This design was run with a modified .lib file in place of the original IHP SG13G2 PDK's. Gate delays, capacitances and power were changed (see the excerpt below), so these are not the results of the original IHP SG13G2. The PDK's .lef, .gds and wire RC files are unchanged.

<file path="config.mk">
export PLATFORM = ihp-sg13g2
export DESIGN_NAME = instr_fetch_unit_flat
export DESIGN_NICKNAME = d
export VERILOG_FILES = /design/src/rtl/instr_fetch_unit_if.sv /design/src/rtl/instr_fetch_unit.sv /design/src/flat_wrapper.sv
export SDC_FILE = /design/constraint.sdc
export NUM_CORES = 1
export LEC_CHECK = 0
export ABC_AREA = 1
export BUFFER_PORTS_ARGS = -buffer_cell sg13g2_buf_4
export CORE_MARGIN = 24
export CORE_UTILIZATION = 29
export DETAILED_ROUTE_END_ITERATION = 8
export LIB_FILES = /design/modified/sg13g2_stdcell_typ_1p20V_25C.lib
export PLACE_DENSITY = 0.56
export SYNTH_ARGS = -nofsm -noshare
export SYNTH_HDL_FRONTEND = slang
export SYNTH_SLANG_ARGS = --single-unit
</file>
<file path="constraint.sdc">
create_clock -name clk -period 2.8 [get_ports clk]
set_clock_uncertainty 0.1 [all_clocks]
set_input_delay 0.42 -clock clk [delete_from_list [all_inputs] [get_ports clk]]
set_output_delay 0.42 -clock clk [all_outputs]
set_load 0.01 [all_outputs]
</file>
<file path="src/rtl/instr_fetch_unit_if.sv">
// Fetch-unit bus bundle: instruction-memory request/grant/response channel,
// redirect input from the PC adders, and the valid/ready channel to decode.
interface instr_fetch_unit_if;
  logic        imem_req;
  logic [31:0] imem_addr;
  logic        imem_gnt;
  logic        imem_rvalid;
  logic [31:0] imem_rdata;
  logic        redirect_valid;
  logic [31:0] redirect_pc;
  logic        if_valid;
  logic        if_ready;
  logic [31:0] if_instr;
  logic [31:0] if_pc;
  logic [31:0] if_pc_plus4;

  modport master (
    output imem_req, imem_addr,
    input  imem_gnt, imem_rvalid, imem_rdata,
    input  redirect_valid, redirect_pc,
    output if_valid, if_instr, if_pc, if_pc_plus4,
    input  if_ready
  );

  modport slave (
    input  imem_req, imem_addr,
    output imem_gnt, imem_rvalid, imem_rdata,
    output redirect_valid, redirect_pc,
    input  if_valid, if_instr, if_pc, if_pc_plus4,
    output if_ready
  );
endinterface

</file>
<file path="src/rtl/instr_fetch_unit.sv">
// Instruction fetch stage: single-outstanding word fetches from instruction
// memory, buffered with their PC in a small FIFO that feeds decode.
module instr_fetch_unit #(
  parameter logic [31:0] RESET_PC = 32'h0000_0000,
  parameter int          DEPTH    = 2
) (
  input  logic                  clk,
  input  logic                  resetn,
  instr_fetch_unit_if.master    bus
);

  localparam int PTR_W = (DEPTH > 1) ? $clog2(DEPTH) : 1;
  localparam int CNT_W = PTR_W + 1;

  typedef enum logic [1:0] {IDLE, WAIT, DISCARD} state_e;

  state_e             state_q, state_d;
  logic [31:0]        fetch_pc_q, fetch_pc_d;
  logic [31:0]        req_pc_q, req_pc_d;
  logic [PTR_W-1:0]   wr_ptr_q, wr_ptr_d, rd_ptr_q, rd_ptr_d;
  logic [CNT_W-1:0]   count_q, count_d;
  logic [31:0]        instr_mem_q [DEPTH];
  logic [31:0]        instr_mem_d [DEPTH];
  logic [31:0]        pc_mem_q    [DEPTH];
  logic [31:0]        pc_mem_d    [DEPTH];

  logic req, push, pop;

  // Redirect suppresses both the request and any FIFO traffic in its cycle.
  assign req  = resetn && (state_q == IDLE) && (count_q < CNT_W'(DEPTH)) && !bus.redirect_valid;
  assign push = (state_q == WAIT) && bus.imem_rvalid && !bus.redirect_valid;
  assign pop  = (count_q != '0) && bus.if_ready && !bus.redirect_valid;

  assign bus.imem_req    = req;
  assign bus.imem_addr   = fetch_pc_q;
  assign bus.if_valid    = (count_q != '0);
  assign bus.if_instr    = instr_mem_q[rd_ptr_q];
  assign bus.if_pc       = pc_mem_q[rd_ptr_q];
  assign bus.if_pc_plus4 = pc_mem_q[rd_ptr_q] + 32'd4;

  always_comb begin
    state_d     = state_q;
    fetch_pc_d  = fetch_pc_q;
    req_pc_d    = req_pc_q;
    wr_ptr_d    = wr_ptr_q;
    rd_ptr_d    = rd_ptr_q;
    count_d     = count_q;
    instr_mem_d = instr_mem_q;
    pc_mem_d    = pc_mem_q;

    case (state_q)
      IDLE: begin
        if (req && bus.imem_gnt) begin
          state_d    = WAIT;
          req_pc_d   = fetch_pc_q;
          fetch_pc_d = fetch_pc_q + 32'd4;
        end
      end
      WAIT: begin
        // A response landing with a redirect is consumed and dropped.
        if (bus.imem_rvalid)         state_d = IDLE;
        else if (bus.redirect_valid) state_d = DISCARD;
      end
      DISCARD: begin
        if (bus.imem_rvalid) state_d = IDLE;
      end
      default: state_d = IDLE;
    endcase

    if (push) begin
      instr_mem_d[wr_ptr_q] = bus.imem_rdata;
      pc_mem_d[wr_ptr_q]    = req_pc_q;
      wr_ptr_d              = wr_ptr_q + PTR_W'(1);
    end
    if (pop) rd_ptr_d = rd_ptr_q + PTR_W'(1);
    if (push && !pop)      count_d = count_q + CNT_W'(1);
    else if (!push && pop) count_d = count_q - CNT_W'(1);

    if (bus.redirect_valid) begin
      fetch_pc_d = {bus.redirect_pc[31:2], 2'b00};
      wr_ptr_d   = '0;
      rd_ptr_d   = '0;
      count_d    = '0;
    end
  end

  always_ff @(posedge clk) begin
    if (!resetn) begin
      state_q    <= IDLE;
      fetch_pc_q <= RESET_PC;
      req_pc_q   <= '0;
      wr_ptr_q   <= '0;
      rd_ptr_q   <= '0;
      count_q    <= '0;
      for (int i = 0; i < DEPTH; i++) begin
        instr_mem_q[i] <= '0;
        pc_mem_q[i]    <= '0;
      end
    end else begin
      state_q     <= state_d;
      fetch_pc_q  <= fetch_pc_d;
      req_pc_q    <= req_pc_d;
      wr_ptr_q    <= wr_ptr_d;
      rd_ptr_q    <= rd_ptr_d;
      count_q     <= count_d;
      instr_mem_q <= instr_mem_d;
      pc_mem_q    <= pc_mem_d;
    end
  end

endmodule

</file>
<file path="src/flat_wrapper.sv">
// flat-port wrapper written by rule: the top's interface ports become plain ports
module instr_fetch_unit_flat 
#(
  parameter logic [31:0] RESET_PC = 32'h0000_0000,
  parameter int          DEPTH    = 2
)
  (clk, resetn, bus_imem_req, bus_imem_addr, bus_imem_gnt, bus_imem_rvalid, bus_imem_rdata, bus_redirect_valid, bus_redirect_pc, bus_if_valid, bus_if_instr, bus_if_pc, bus_if_pc_plus4, bus_if_ready);
  instr_fetch_unit_if bus_i ();
  input  logic clk;
  input  logic resetn;
  output wire logic [$bits(bus_i.imem_req)-1:0] bus_imem_req;
  output wire logic [$bits(bus_i.imem_addr)-1:0] bus_imem_addr;
  input wire logic [$bits(bus_i.imem_gnt)-1:0] bus_imem_gnt;
  input wire logic [$bits(bus_i.imem_rvalid)-1:0] bus_imem_rvalid;
  input wire logic [$bits(bus_i.imem_rdata)-1:0] bus_imem_rdata;
  input wire logic [$bits(bus_i.redirect_valid)-1:0] bus_redirect_valid;
  input wire logic [$bits(bus_i.redirect_pc)-1:0] bus_redirect_pc;
  output wire logic [$bits(bus_i.if_valid)-1:0] bus_if_valid;
  output wire logic [$bits(bus_i.if_instr)-1:0] bus_if_instr;
  output wire logic [$bits(bus_i.if_pc)-1:0] bus_if_pc;
  output wire logic [$bits(bus_i.if_pc_plus4)-1:0] bus_if_pc_plus4;
  input wire logic [$bits(bus_i.if_ready)-1:0] bus_if_ready;
  assign bus_imem_req = bus_i.imem_req;
  assign bus_imem_addr = bus_i.imem_addr;
  assign bus_i.imem_gnt = bus_imem_gnt;
  assign bus_i.imem_rvalid = bus_imem_rvalid;
  assign bus_i.imem_rdata = bus_imem_rdata;
  assign bus_i.redirect_valid = bus_redirect_valid;
  assign bus_i.redirect_pc = bus_redirect_pc;
  assign bus_if_valid = bus_i.if_valid;
  assign bus_if_instr = bus_i.if_instr;
  assign bus_if_pc = bus_i.if_pc;
  assign bus_if_pc_plus4 = bus_i.if_pc_plus4;
  assign bus_i.if_ready = bus_if_ready;
  instr_fetch_unit #(.RESET_PC(RESET_PC), .DEPTH(DEPTH)) u_core (.clk(clk), .resetn(resetn), .bus(bus_i));
endmodule
</file>
<file path="ihp-sg13g2_excerpts/config.mk">
# Excerpt of ihp-sg13g2/config.mk
# The design's config.mk overrides what is set with ?=.
export DONT_USE_CELLS += \
sg13g2_lgcp_1 \
sg13g2_sighold \
sg13g2_slgcp_1 \
sg13g2_dfrbp_2
export CORE_MARGIN ?= 17.5
export PLACE_DENSITY ?= 0.65
export MIN_ROUTING_LAYER    ?= Metal2
export MAX_ROUTING_LAYER    ?= Metal5
</file>
<file path="ihp-sg13g2_excerpts/tech.lef">
# Excerpt of ihp-sg13g2/lef/sg13g2_tech.lef
LAYER Metal2
  TYPE ROUTING ;
  DIRECTION VERTICAL ;
  PITCH 0.48 ;
  WIDTH 0.20 ;
END Metal2
LAYER Metal3
  TYPE ROUTING ;
  DIRECTION HORIZONTAL ;
  PITCH 0.42 ;
  WIDTH 0.20 ;
END Metal3
LAYER Metal4
  TYPE ROUTING ;
  DIRECTION VERTICAL ;
  PITCH 0.48 ;
  WIDTH 0.20 ;
END Metal4
LAYER Metal5
  TYPE ROUTING ;
  DIRECTION HORIZONTAL ;
  PITCH 0.42 ;
  WIDTH 0.20 ;
END Metal5
# Excerpt of ihp-sg13g2/lef/sg13g2_stdcell.lef
SITE CoreSite
  CLASS CORE ;
  SIZE 0.48 BY 3.78 ;
END CoreSite
</file>
<file path="ihp-sg13g2_excerpts/setRC.tcl">
# Excerpt of ihp-sg13g2/setRC.tcl
# Resistance in kohm and capacitance in pF, per um of wire. Final timing uses extracted values instead.
set_layer_rc -layer Metal2 -resistance 2.53519E-03 -capacitance 1.69121E-04
set_layer_rc -layer Metal3 -resistance 1.54329E-03 -capacitance 1.82832E-04
set_layer_rc -layer Metal4 -resistance 6.31424E-04 -capacitance 1.66454E-04
set_layer_rc -layer Metal5 -resistance 6.84051E-04 -capacitance 8.57431E-05
set_wire_rc -signal -resistance 2.07259E-03 -capacitance 1.73072E-04
set_wire_rc -clock -resistance 2.48603E-03 -capacitance 1.44812E-04
</file>
<file path="ihp-sg13g2_excerpts/modified/cells.lib">
/* modified .lib: these are not the original PDK's values */
/* An excerpt, not the whole library; the values are the modified ones that the flow read. It holds,
   for a selection of cell families, the type with the most instances after synthesis of the first
   run. It also covers part of the worst setup path after layout of the first run. Delay tables are
   given for some arcs of that path, cut to the rows and columns near its slews and loads. Of an
   arc's conditions, only those that set its delay on the path are kept. The other tables are
   samples, cut to their first index points. Other cells, attributes and tables are omitted. */
/* /design/modified/sg13g2_stdcell_typ_1p20V_25C.lib (modified) */
library (sg13g2_stdcell_typ_1p20V_25C) {
  delay_model : table_lookup;
  capacitive_load_unit (1,pf);
  leakage_power_unit : "1pW";
  time_unit : "1ns";
  voltage_unit : "1V";
  input_threshold_pct_fall : 50;
  input_threshold_pct_rise : 50;
  nom_voltage : 1.2;
  output_threshold_pct_fall : 50;
  output_threshold_pct_rise : 50;
  slew_lower_threshold_pct_fall : 20;
  slew_lower_threshold_pct_rise : 20;
  slew_upper_threshold_pct_fall : 80;
  slew_upper_threshold_pct_rise : 80;
  power_lut_template (POWER_7x7ds1) {
    variable_1 : input_transition_time;
    variable_2 : total_output_net_capacitance;
  }
  lu_table_template (TIMING_DELAY_7x7ds1) {
    variable_1 : input_net_transition;
    variable_2 : total_output_net_capacitance;
  }
  power_lut_template (passive_POWER_7x1ds1) {
    variable_1 : input_transition_time;
  }
  cell (sg13g2_a21oi_1) {
    area : 9.072;
    cell_leakage_power : 87.0025;
    pin (Y) {
      direction : "output";
      function : "!((A1*A2)+B1)";
      timing () {
        related_pin : "A1";
        timing_sense : negative_unate;
        timing_type : combinational;
        cell_rise (TIMING_DELAY_7x7ds1) {
          index_1 ("0.0186, 0.0966, 0.174");
          index_2 ("0.001, 0.0234");
          values ( \
            "0.0431574, 0.164407", \
            "0.066836, 0.194269", \
            "0.0797977, 0.219376" \
          );
        }
      }
      internal_power () {
        related_pin : "B1";
        rise_power (POWER_7x7ds1) {
          index_1 ("0.0186, 0.0966, 0.174");
          index_2 ("0.001, 0.0234");
          values ( \
            "0.00264574, 0.00317362", \
            "0.00257561, 0.00288001", \
            "0.00275729, 0.0027897" \
          );
        }
      }
    }
    pin (A1) {
      direction : "input";
      capacitance : 0.00289336;
    }
    pin (A2) {
      direction : "input";
      capacitance : 0.00292751;
    }
    pin (B1) {
      direction : "input";
      capacitance : 0.00276316;
    }
  }
  cell (sg13g2_and2_1) {
    area : 9.072;
    cell_leakage_power : 178.893;
    pin (X) {
      direction : "output";
      function : "(A*B)";
      timing () {
        related_pin : "A";
        timing_sense : positive_unate;
        timing_type : combinational;
        cell_rise (TIMING_DELAY_7x7ds1) {
          index_1 ("0.0186, 0.0966, 0.174");
          index_2 ("0.001, 0.0234");
          values ( \
            "0.0444193, 0.0905049", \
            "0.0659864, 0.112724", \
            "0.0801394, 0.127431" \
          );
        }
      }
    }
    pin (A) {
      direction : "input";
      capacitance : 0.00213575;
    }
    pin (B) {
      direction : "input";
      capacitance : 0.00213034;
    }
  }
  cell (sg13g2_buf_1) {
    area : 7.2576;
    cell_leakage_power : 127.968;
    pin (X) {
      direction : "output";
      function : "A";
    }
    pin (A) {
      direction : "input";
      capacitance : 0.00201442;
    }
  }
  cell (sg13g2_buf_4) {
    area : 14.5152;
    pin (X) {
      direction : "output";
      function : "A";
      timing () {
        related_pin : "A";
        timing_sense : positive_unate;
        timing_type : combinational;
        cell_rise (TIMING_DELAY_7x7ds1) {
          index_1 ("0.0186, 0.0966, 0.174");
          index_2 ("0.001, 0.0936");
          values ( \
            "0.0623592, 0.128895", \
            "0.0990546, 0.166632", \
            "0.125021, 0.194774" \
          );
        }
      }
    }
    pin (A) {
      direction : "input";
      capacitance : 0.00329491;
    }
  }
  cell (sg13g2_dfrbpq_1) {
    area : 48.9888;
    cell_leakage_power : 561.568;
    pin (Q) {
      direction : "output";
      function : "IQ";
    }
    pin (CLK) {
      direction : "input";
      capacitance : 0.00207726;
      internal_power () {
        rise_power (passive_POWER_7x1ds1) {
          index_1 ("0.0186, 0.0966, 0.174");
          values ( \
            "0.0142504, 0.013752, 0.0137861" \
          );
        }
      }
    }
    pin (D) {
      direction : "input";
      capacitance : 0.00106471;
    }
    pin (RESET_B) {
      direction : "input";
      capacitance : 0.00381499;
    }
    ff (IQ,IQN) {
      clear : "RESET_B'";
      clocked_on : "CLK";
      next_state : "D";
    }
  }
  cell (sg13g2_dfrbpq_2) {
    area : 50.8032;
    pin (Q) {
      direction : "output";
      function : "IQ";
      timing () {
        related_pin : "CLK";
        timing_sense : non_unate;
        timing_type : rising_edge;
        cell_rise (TIMING_DELAY_7x7ds1) {
          index_1 ("0.0186, 0.0966, 0.174");
          index_2 ("0.001, 0.0468, 0.078");
          values ( \
            "0.190926, 0.272739, 0.322397", \
            "0.233732, 0.315535, 0.365155", \
            "0.263015, 0.3448, 0.394373" \
          );
        }
      }
    }
    pin (CLK) {
      direction : "input";
      capacitance : 0.00208429;
    }
    pin (D) {
      direction : "input";
      capacitance : 0.00106746;
    }
    pin (RESET_B) {
      direction : "input";
      capacitance : 0.00384804;
    }
    ff (IQ,IQN) {
      clear : "RESET_B'";
      clocked_on : "CLK";
      next_state : "D";
    }
  }
  cell (sg13g2_inv_1) {
    area : 5.4432;
    cell_leakage_power : 77.4939;
    pin (Y) {
      direction : "output";
      function : "!(A)";
      timing () {
        related_pin : "A";
        timing_sense : negative_unate;
        timing_type : combinational;
        cell_rise (TIMING_DELAY_7x7ds1) {
          index_1 ("0.0186, 0.0966");
          index_2 ("0.001, 0.0234");
          values ( \
            "0.013984, 0.0577299", \
            "0.0270867, 0.0866177" \
          );
        }
      }
    }
    pin (A) {
      direction : "input";
      capacitance : 0.00229396;
    }
  }
  cell (sg13g2_mux2_1) {
    area : 18.144;
    cell_leakage_power : 162.584;
    pin (X) {
      direction : "output";
      function : "(!S*A0)+(S*A1)";
      timing () {
        related_pin : "S";
        timing_sense : negative_unate;
        timing_type : combinational;
        when : "(A0 * !A1)";
        cell_fall (TIMING_DELAY_7x7ds1) {
          index_1 ("0.0186, 0.0966");
          index_2 ("0.001, 0.0234");
          values ( \
            "0.120588, 0.178075", \
            "0.149633, 0.207057" \
          );
        }
      }
    }
    pin (A0) {
      direction : "input";
      capacitance : 0.0020298;
    }
    pin (A1) {
      direction : "input";
      capacitance : 0.00210577;
    }
    pin (S) {
      direction : "input";
      capacitance : 0.00368673;
    }
  }
  cell (sg13g2_nand2_1) {
    area : 7.2576;
    cell_leakage_power : 51.9972;
    pin (Y) {
      direction : "output";
      function : "!(A*B)";
    }
    pin (A) {
      direction : "input";
      capacitance : 0.0024819;
    }
    pin (B) {
      direction : "input";
      capacitance : 0.00256118;
    }
  }
  cell (sg13g2_nand2_2) {
    area : 10.8864;
    pin (Y) {
      direction : "output";
      function : "!(A*B)";
      timing () {
        related_pin : "B";
        timing_sense : negative_unate;
        timing_type : combinational;
        cell_rise (TIMING_DELAY_7x7ds1) {
          index_1 ("0.0186, 0.0966, 0.174");
          index_2 ("0.001, 0.0468");
          values ( \
            "0.0187057, 0.0686468", \
            "0.0370673, 0.101463", \
            "0.0465115, 0.127715" \
          );
        }
      }
    }
    pin (A) {
      direction : "input";
      capacitance : 0.00480879;
    }
    pin (B) {
      direction : "input";
      capacitance : 0.00491329;
    }
  }
  cell (sg13g2_nor2_1) {
    area : 7.2576;
    cell_leakage_power : 53.9003;
    pin (Y) {
      direction : "output";
      function : "!(A+B)";
      timing () {
        related_pin : "A";
        timing_sense : negative_unate;
        timing_type : combinational;
        cell_rise (TIMING_DELAY_7x7ds1) {
          index_1 ("0.0186, 0.0966");
          index_2 ("0.001, 0.0234, 0.039");
          values ( \
            "0.04027, 0.166, 0.252188", \
            "0.0629862, 0.195878, 0.282356" \
          );
        }
      }
    }
    pin (A) {
      direction : "input";
      capacitance : 0.00270621;
    }
    pin (B) {
      direction : "input";
      capacitance : 0.00259796;
    }
  }
  cell (sg13g2_o21ai_1) {
    area : 9.072;
    cell_leakage_power : 117.775;
    pin (Y) {
      direction : "output";
      function : "!((A1+A2)*B1)";
      timing () {
        related_pin : "A1";
        timing_sense : negative_unate;
        timing_type : combinational;
        cell_rise (TIMING_DELAY_7x7ds1) {
          index_1 ("0.0186, 0.0966, 0.174");
          index_2 ("0.001, 0.0234, 0.039");
          values ( \
            "0.0815466, 0.272825, 0.4038", \
            "0.116325, 0.312359, 0.44368", \
            "0.138938, 0.346193, 0.477995" \
          );
        }
      }
      internal_power () {
        related_pin : "B1";
        rise_power (POWER_7x7ds1) {
          index_1 ("0.0186, 0.0966, 0.174");
          index_2 ("0.001, 0.0234, 0.039");
          values ( \
            "0.00279635, 0.00364434, 0.00363175", \
            "0.00254311, 0.00325461, 0.00331896", \
            "0.00278794, 0.00301576, 0.00324091" \
          );
        }
      }
    }
    pin (A1) {
      direction : "input";
      capacitance : 0.00300068;
    }
    pin (A2) {
      direction : "input";
      capacitance : 0.00297313;
    }
    pin (B1) {
      direction : "input";
      capacitance : 0.00285657;
    }
  }
  cell (sg13g2_tiehi) {
    area : 7.2576;
    cell_leakage_power : 73.1633;
    pin (L_HI) {
      direction : "output";
      function : "1";
    }
  }
  cell (sg13g2_xnor2_1) {
    area : 14.5152;
    cell_leakage_power : 247.354;
    pin (Y) {
      direction : "output";
      function : "!(A^B)";
      timing () {
        related_pin : "B";
        timing_sense : positive_unate;
        timing_type : combinational;
        when : "A";
        cell_rise (TIMING_DELAY_7x7ds1) {
          index_1 ("0.0186, 0.0966, 0.174");
          index_2 ("0.001, 0.0234");
          values ( \
            "0.077602, 0.153781", \
            "0.114377, 0.192275", \
            "0.138714, 0.217631" \
          );
        }
      }
    }
    pin (A) {
      direction : "input";
      capacitance : 0.00387904;
    }
    pin (B) {
      direction : "input";
      capacitance : 0.00351093;
    }
  }
}
</file>
Results with the modified .lib:
* The excerpt's cells in the synthesized netlist of the first run
** Instances and area
- o21ai_1 :: number 195, area 1769.0 um^2
- dfrbpq_1 :: number 190, area 9307.9 um^2
- inv_1 :: number 164, area 892.7 um^2
- a21oi_1 :: number 162, area 1469.7 um^2
- nand2_1 :: number 116, area 841.9 um^2
- buf_1 :: number 85, area 616.9 um^2
- mux2_1 :: number 52, area 943.5 um^2
- xnor2_1 :: number 26, area 377.4 um^2
- nor2_1 :: number 10, area 72.6 um^2
- nand2_2 :: number 4, area 43.5 um^2
- and2_1 :: number 3, area 27.2 um^2
- tiehi :: number 1, area 7.3 um^2
- other types (20) :: number 121, area 1342.6 um^2
- all cells :: number 1129, area 17712.1 um^2

* Slew, load and delay along the final worst setup path of the first run
Extracted parasitics: loads include the wires, and delays are computed at the effective capacitance, not at the whole load.
** Launch
- Kind :: flip-flop to output port
- Clock arrival at the launching flip-flop :: 0.3044 ns
** Arc by arc
- dfrbpq_2 :: timing arc CLK to Q, edges rise to rise, wire delay to the input 0.0000 ns, input transition 0.0245 ns, load capacitance 0.0390 pF, cell delay 0.2617 ns
- buf_8 :: timing arc A to X, edges rise to rise, wire delay to the input 0.0006 ns, input transition 0.1017 ns, load capacitance 0.0110 pF, cell delay 0.0873 ns
- buf_2 :: timing arc A to X, edges rise to rise, wire delay to the input 0.0001 ns, input transition 0.0203 ns, load capacitance 0.0096 pF, cell delay 0.0616 ns
- mux2_1 :: timing arc S to X, edges rise to fall, wire delay to the input 0.0001 ns, input transition 0.0269 ns, load capacitance 0.0099 pF, cell delay 0.1464 ns
- nand2_2 :: timing arc B to Y, edges fall to rise, wire delay to the input 0.0001 ns, input transition 0.0465 ns, load capacitance 0.0121 pF, cell delay 0.0386 ns
- buf_1 :: timing arc A to X, edges rise to rise, wire delay to the input 0.0001 ns, input transition 0.0314 ns, load capacitance 0.0102 pF, cell delay 0.0722 ns
- buf_1 :: timing arc A to X, edges rise to rise, wire delay to the input 0.0002 ns, input transition 0.0441 ns, load capacitance 0.0034 pF, cell delay 0.0596 ns
- buf_1 :: timing arc A to X, edges rise to rise, wire delay to the input 0.0000 ns, input transition 0.0219 ns, load capacitance 0.0092 pF, cell delay 0.0660 ns
- buf_1 :: timing arc A to X, edges rise to rise, wire delay to the input 0.0002 ns, input transition 0.0403 ns, load capacitance 0.0039 pF, cell delay 0.0594 ns
- buf_1 :: timing arc A to X, edges rise to rise, wire delay to the input 0.0000 ns, input transition 0.0233 ns, load capacitance 0.0057 pF, cell delay 0.0575 ns
- buf_1 :: timing arc A to X, edges rise to rise, wire delay to the input 0.0001 ns, input transition 0.0285 ns, load capacitance 0.0042 pF, cell delay 0.0556 ns
- buf_1 :: timing arc A to X, edges rise to rise, wire delay to the input 0.0000 ns, input transition 0.0236 ns, load capacitance 0.0044 pF, cell delay 0.0544 ns
- [... 4 more ...]
- buf_1 :: timing arc A to X, edges rise to rise, wire delay to the input 0.0000 ns, input transition 0.0234 ns, load capacitance 0.0031 pF, cell delay 0.0509 ns
- buf_1 :: timing arc A to X, edges rise to rise, wire delay to the input 0.0000 ns, input transition 0.0200 ns, load capacitance 0.0057 pF, cell delay 0.0563 ns
- buf_1 :: timing arc A to X, edges rise to rise, wire delay to the input 0.0001 ns, input transition 0.0284 ns, load capacitance 0.0037 pF, cell delay 0.0544 ns
- buf_1 :: timing arc A to X, edges rise to rise, wire delay to the input 0.0000 ns, input transition 0.0222 ns, load capacitance 0.0070 pF, cell delay 0.0605 ns
- buf_1 :: timing arc A to X, edges rise to rise, wire delay to the input 0.0001 ns, input transition 0.0329 ns, load capacitance 0.0067 pF, cell delay 0.0637 ns
- buf_1 :: timing arc A to X, edges rise to rise, wire delay to the input 0.0001 ns, input transition 0.0321 ns, load capacitance 0.0033 pF, cell delay 0.0548 ns
- buf_1 :: timing arc A to X, edges rise to rise, wire delay to the input 0.0000 ns, input transition 0.0211 ns, load capacitance 0.0045 pF, cell delay 0.0538 ns
- buf_1 :: timing arc A to X, edges rise to rise, wire delay to the input 0.0000 ns, input transition 0.0246 ns, load capacitance 0.0040 pF, cell delay 0.0538 ns
- buf_2 :: timing arc A to X, edges rise to rise, wire delay to the input 0.0000 ns, input transition 0.0231 ns, load capacitance 0.0068 pF, cell delay 0.0591 ns
- buf_1 :: timing arc A to X, edges rise to rise, wire delay to the input 0.0001 ns, input transition 0.0226 ns, load capacitance 0.0065 pF, cell delay 0.0595 ns
- xnor2_1 :: timing arc B to Y, edges rise to rise, wire delay to the input 0.0001 ns, input transition 0.0313 ns, load capacitance 0.0045 pF, cell delay 0.0955 ns
- buf_4 :: timing arc A to X, edges rise to rise, wire delay to the input 0.0000 ns, input transition 0.0801 ns, load capacitance 0.0174 pF, cell delay 0.1031 ns
** At the end point
- Arrival time :: 2.3280 ns
- Data required time :: 2.2800 ns
- Path slack :: -0.0480 ns

Results with the modified .lib:
==> results of run 1 <==
==> per-stage QoR <==
step | instance area (um2) | TNS, ns
global route | 24050 | -1.463
global placement | 22080 | 0
detailed placement | 22080 | 0
floorplan | 19120 | 0
finish | 24050 | -0.1123
CTS | 24160 | -0.6024
==> cell usage after synthesis <==
| cell | number | area share (%) |
|---|---|---|
| o21ai_1 | 195 | 10 |
| dfrbpq_1 | 190 | 53 |
| inv_1 | 164 | 5.0 |
| a21oi_1 | 162 | 8.3 |
| nand2_1 | 116 | 4.8 |
| buf_1 | 85 | 3.5 |
| mux2_1 | 52 | 5.3 |
| nand3_1 | 49 | 2.5 |
| xnor2_1 | 26 | 2.1 |
| nand4_1 | 15 | 0.92 |
| nand2b_1 | 13 | 0.67 |
| nor2_1 | 10 | 0.41 |
| nor2b_1 | 7 | 0.36 |
| buf_8 | 6 | 0.80 |
| xor2_1 | 5 | 0.41 |
| nand2_2 | 4 | 0.25 |
| nor2_2 | 4 | 0.25 |
| nor2b_2 | 4 | 0.29 |
| and2_1 | 3 | 0.15 |
| nand2b_2 | 3 | 0.25 |
| buf_2 | 2 | 0.10 |
| inv_2 | 2 | 0.082 |
| nand3b_1 | 2 | 0.14 |
| nor3_2 | 2 | 0.18 |
| a21o_1 | 1 | 0.072 |
| a21oi_2 | 1 | 0.082 |
| a22oi_1 | 1 | 0.061 |
| buf_16 | 1 | 0.26 |
| nor3_1 | 1 | 0.051 |
| nor4_1 | 1 | 0.061 |
| tiehi | 1 | 0.041 |
| tielo | 1 | 0.041 |
==> kinds of logic after synthesis <==
kind of cell	Yosys count	synth area share (%)
other	2	0.08195
multiplexers	52	5.327
AO/OA/AOI/OAI	360	18.50
flip-flops	190	52.55
buffers and inverters	260	9.762
XOR/XNOR	31	2.540
AND/OR/NAND/NOR	234	11.24
==> tightest hold or removal path, cell delays in order <==
cell     delay, ns
buf_4         0.05
inv_1         0.02
a21oi_1       0.04
==> metal layers <==
layer   GRT usage, %  share of wire (%)
Metal2         14.65                 51
Metal3         10.47                 47
Metal4        0.2980                2.6
Metal5             0                  0
==> state kept, by name, indices dropped and copies added (netlist names) <==
name,flops
u_core.wr_ptr_q,1
u_core.req_pc_q,30
u_core.state_q,2
u_core.count_q,2
u_core.rd_ptr_q,1
u_core.instr_mem_q,64
u_core.pc_mem_q,60
u_core.bus.imem_addr,30
==> repair_timing <==
| item | CTS | global route |
|---|---|---|
| setup endpoints to repair | 4 | 11 |
| hold endpoints to repair | 0 | 0 |
| hold buffers | 0 | 0 |
| pin swaps | 1 | 3 |
| resized for setup | 16 | 11 |
| setup buffers | 69 | 8 |
==> final timing paths <==
check                           from                       end  slack, ns  cells past startpoint
max reg2reg  u_core.bus.imem_addr[3]  u_core.bus.imem_addr[27]       0.52                     20
min               bus_imem_rdata[12]    u_core.instr_mem_q[12]       0.17                      3
min reg2reg       u_core.pc_mem_q[3]        u_core.pc_mem_q[3]       0.20                      2
max                  u_core.rd_ptr_q        bus_if_pc_plus4[7]      -0.05                     27
==> where the power goes <==
| part | switching (mW) | internal [mW] |
|---|---|---|
| registers | 0.0361 | 4.87 |
| logic | 0.199 | 0.269 |
| clock network | 0.750 | 2.76 |
==> layout make-up <==
class	count	area, um2	share of cell area (%)
multi-input combinational	677	6692	27.82
inverter	166	912.6	3.795
sequential	190	9310	38.71
tie	196	1422	5.915
clock buffer	49	1504	6.254
clock inverter	2	10.89	0.04527
timing repair buffer	370	4199	17.46
==> flow_metrics.env, run 1 <==
export IMPL_status="finished, violations left"
export IMPL_violations="max-fanout violations, negative setup slack"
export IMPL_layout_common_cells="o21ai_1 (195), buf_4 (190), tiehi (190)"
export IMPL_wl_metal2_um=20870
export IMPL_worstHoldPathType="primary input to flop"
export IMPL_start_kind="flop"
export IMPL_gp_congestion=0.5207
export IMPL_cp_required_ns=2.28
export IMPL_post_route_util_pct=40.29
export IMPL_antenna_cells=0
export IMPL_max_cap_violations=0
export IMPL_grt_ovfl_total=0
export IMPL_hold_viol=0
export IMPL_cts_sinks=190
export IMPL_grt_pass1_wl_um=62180
export IMPL_core_area_mm2=0.05969
export IMPL_root_buffer="buf_8"
export IMPL_drv_fanout=1
export IMPL_grt_pass1_vias=9076
export IMPL_p_per_area_mw_per_mm2=369.4
export IMPL_nNetsFinal=1720
export IMPL_cp_max_fo=7
export IMPL_drcViolationCount=0
export IMPL_numCtsBuffers=49
export IMPL_post_route_period_util_pct=101.7
export IMPL_ys_seq_area_share_pct=52.55
export IMPL_nFillCells=3734
export IMPL_clk_pin_slew_worst_paths_ns=0.03
export IMPL_worstPathArrival_ns=2.33
export IMPL_worst_slew_pin_slew_ns=0.4295
export IMPL_avgSynthCellArea_um2=15.69
export IMPL_via_count=8674
export IMPL_path_buf_inv=24
export IMPL_area_delta_synth_final_pct=35.78
export IMPL_io_buffers=191
export IMPL_layout_commonest_cell="o21ai_1"
export IMPL_vias_per_cell=5.257
export IMPL_die_height_um=295.1
export IMPL_ant_nets=0
export IMPL_synth_seq_cells=190
export IMPL_antenna_found_initial=0
export IMPL_slew_violations=0
export IMPL_post_drt_wl_per_cell_um=24.94
export IMPL_fp_row_count=64
export IMPL_wl_metal4_um=1065
export IMPL_dp_hpwl_um=33020
export IMPL_drt_wl_total_um=41160
export IMPL_ios=200
export IMPL_max_slew_margin_pct=82.87
export IMPL_cp_common_cell="buf_1"
export IMPL_cts_tree="built"
export IMPL_cp_slowest_cell="dfrbpq_2"
export IMPL_fin_ws_ns=-0.04803
export IMPL_placedCellCount=1552
export IMPL_final_cells=1650
export IMPL_first_iter_violations=392
export IMPL_power_mw=8.883
export IMPL_setup_viol=4
export IMPL_p_leak_nw=2917
export IMPL_syn_inst=1129
export IMPL_start_util_pct=29.68
export IMPL_synth_warnings=1
export IMPL_clockBufferDepth=3
export IMPL_critical_path_max_stage_delay_ns=0.26
export IMPL_end_kind="output pin"
export IMPL_drive_gt1_share_pct=17.58
export IMPL_crit_type="flop to output pin"
export IMPL_synthesis_area_mm2=0.01771
export IMPL_die_w_um=295.1
export IMPL_nWellTaps=0
export IMPL_pre_cts_slack_ns=0.1148
export IMPL_rsz0062_at_grt="yes"
export IMPL_grt_max_degree=17
export IMPL_htree_levels=5
export IMPL_clk_latency_ns=0.30
export IMPL_fin_crit_ns=2.848
export IMPL_whs_ns=0.1663
export IMPL_track_usage_pct=6.248
export IMPL_metal3_length_um=19220
export IMPL_die_area_mm2=0.08710
export IMPL_critical_path_top_delay_family="buffers and inverters"
export IMPL_fmax_mhz=351.1
export IMPL_netlist_cell_type_count=32
export IMPL_dr_pass1_iters=4
export IMPL_peakVddDrop_mv=16.39
Power figures use the tool's default switching activity.
==> run 2, diff against run 1 <==
--- a/config.mk
+++ b/config.mk
@@ -7,11 +7,12 @@
 export LEC_CHECK = 0
 export ABC_AREA = 1
 export BUFFER_PORTS_ARGS = -buffer_cell sg13g2_buf_4
-export CORE_MARGIN = 24
+export CORE_MARGIN = 30
 export CORE_UTILIZATION = 29
 export DETAILED_ROUTE_END_ITERATION = 8
+export GPL_ROUTABILITY_DRIVEN = 0
 export LIB_FILES = /design/modified/sg13g2_stdcell_typ_1p20V_25C.lib
-export PLACE_DENSITY = 0.56
+export PLACE_DENSITY = 0.43
 export SYNTH_ARGS = -nofsm -noshare
 export SYNTH_HDL_FRONTEND = slang
 export SYNTH_SLANG_ARGS = --single-unit
Results with the modified .lib:
==> run 2 against run 1 <==
Effect of this change:
- the run ends with max-fanout violations unresolved
- largest cell class unchanged
- global-route usage decreased by 0.19 points
- first-iteration DRC count fell by 23%
- sequential share of layout area is 0.13 points lower
- sequential cell count is the same
- routed wire length increased by 3.9%
- total power about the same
- critical endpoint is now bus_if_pc_plus4[31]
- combinational power barely moved
- clock power hardly changed
- worst setup slack gained 0.13 ns
==> flow_metrics.env, run 2 (synthesized netlist as in run 1, its figures left out) <==
export IMPL_dp_hpwl_um=33800
export IMPL_start_util_pct=29.22
export IMPL_nWellTaps=0
export IMPL_cts_tree="built"
export IMPL_crit_type="flop to output pin"
export IMPL_status="finished, violations left"
export IMPL_clk_pin_slew_worst_paths_ns=0.02
export IMPL_layout_common_cells="o21ai_1 (195), buf_4 (195), tiehi (190)"
export IMPL_slew_violations=0
export IMPL_post_route_util_pct=39.81
export IMPL_end_kind="output pin"
export IMPL_top_regs="u_core.instr_mem_q: 64 flops, u_core.pc_mem_q: 60 flops"
export IMPL_grt_max_degree=17
export IMPL_cts_sinks=190
export IMPL_die_height_um=307.1
export IMPL_p_leak_nw=2967
export IMPL_critical_path_max_stage_delay_ns=0.22
export IMPL_antenna_found_initial=0
export IMPL_violations="max-fanout violations"
export IMPL_grt_ovfl_total=0
export IMPL_clk_latency_ns=0.31
export IMPL_htree_levels=5
export IMPL_fin_crit_ns=2.723
export IMPL_cp_required_ns=2.28
export IMPL_setup_viol=0
export IMPL_cp_max_fo=6
export IMPL_via_count=8542
export IMPL_fin_ws_ns=0.07744
export IMPL_drive_gt1_share_pct=17.52
export IMPL_grt_pass1_vias=9337
export IMPL_track_usage_pct=6.060
export IMPL_fp_row_count=65
export IMPL_rsz0062_at_grt="yes"
export IMPL_regMostFlops="u_core.instr_mem_q"
export IMPL_post_route_period_util_pct=97.23
export IMPL_drcViolationCount=0
export IMPL_cp_slowest_cell="dfrbpq_2"
export IMPL_p_per_area_mw_per_mm2=368.1
export IMPL_cp_common_cell="nand3_1"
export IMPL_area_delta_synth_final_pct=36.25
export IMPL_worstHoldPathType="primary input to flop"
export IMPL_fmax_mhz=367.3
export IMPL_numCtsBuffers=49
export IMPL_core_area_mm2=0.06062
export IMPL_start_kind="flop"
export IMPL_post_drt_wl_per_cell_um=25.66
export IMPL_nNetsFinal=1737
export IMPL_io_buffers=191
export IMPL_largest_reg_flops=64
export IMPL_max_cap_violations=0
export IMPL_grt_pass1_wl_um=65290
export IMPL_peakVddDrop_mv=7.078
export IMPL_antenna_cells=0
export IMPL_critical_path_top_delay_family="simple AND/OR/NAND/NOR gates"
export IMPL_vias_per_cell=5.124
export IMPL_drt_wl_total_um=42770
export IMPL_worst_slew_pin_slew_ns=0.3422
export IMPL_power_mw=8.885
export IMPL_root_buffer="buf_8"
export IMPL_first_iter_violations=300
export IMPL_path_buf_inv=8
export IMPL_ios=200
export IMPL_hold_viol=0
export IMPL_pre_cts_slack_ns=-0.1261
export IMPL_drv_fanout=1
export IMPL_ant_nets=0
export IMPL_clockBufferDepth=3
export IMPL_max_slew_margin_pct=86.35
export IMPL_die_w_um=307.1
export IMPL_die_area_mm2=0.09433
export IMPL_dr_pass1_iters=4
export IMPL_worstPathArrival_ns=2.20
-- run 2: cell types whose count changed in the layout (fill, tap and decap cells not counted), sizes merged --
| cell | delta |
|---|---|
| buf | +17 |
-- run 2: what timing repair did --
item,CTS,global route
pin swaps,7,10
resized for setup,15,13
hold buffers,0,0
setup buffers,107,12
endpoints found under the setup margin,9,15
-- run 2: through the flow --
| stage | TNS [ns] | instance area, um2 | hold slack (ns) | instances |
|---|---|---|---|---|
| 2_1_floorplan | 0 | 19120 | 0.1737 | 1323 |
| 3_3_place_gp | -0.01477 | 21910 | 0.1888 | 1533 |
| 3_5_place_dp | -0.3532 | 21910 | 0.1877 | 1533 |
| 4_1_cts | -0.06523 | 24250 | 0.1271 | 1690 |
| 5_1_grt | -0.7448 | 24130 | 0.1258 | 1667 |
| 6_report | 0 | 24130 | 0.1640 | 1667 |
-- run 2: per-layer routing --
layer | wire (um) | global-route usage (%)
Metal3 | 19870 | 10.23
Metal2 | 22500 | 14.37
Metal4 | 406 | 0.03173
Metal5 | 0 | 0
-- run 2: area by class of cell --
class | instances | area [um2]
fill | 3894 | 36490
sequential | 190 | 9310
multi-input combinational | 677 | 6695
timing repair buffer | 387 | 4277
clock buffer | 49 | 1504
tie | 196 | 1422
inverter | 166 | 914.5
clock inverter | 2 | 10.89
-- run 2: worst reg2reg max path, stage delays in order, from the launching register on --
cell and delay, ns:
dfrbpq_1 0.27, nand3_1 0.14, nor2b_2 0.10, nand3_1 0.09, inv_1 0.03, nand4_1 0.15
inv_2 0.04, nand4_1 0.13, nor2_2 0.12, nand4_1 0.15, nor2_2 0.12, nand4_1 0.15
nor2_2 0.08, nand4_1 0.17, nor2_2 0.17, nand2_2 0.06, nand2_1 0.03, nand3_1 0.06
nand2b_2 0.03, nand2_2 0.03, inv_1 0.02
-- run 2: power breakdown --
part           switching (mW)  internal [mW]
registers              0.0355           4.87
clock network           0.748           2.76
logic                   0.201          0.270
total                   0.985           7.90
-- run 2: final timing paths --
| path | start | slack [ns] | end | cells past startpoint |
|---|---|---|---|---|
| setup / recovery | u_core.rd_ptr_q | 0.08 | bus_if_pc_plus4[31] | 26 |
| hold / removal | bus_imem_rdata[31] | 0.16 | u_core.instr_mem_q[31] | 3 |
| setup reg to reg | u_core.bus.imem_addr[3] | 0.47 | u_core.bus.imem_addr[28] | 20 |
| hold reg to reg | u_core.pc_mem_q[59] | 0.20 | u_core.pc_mem_q[59] | 2 |
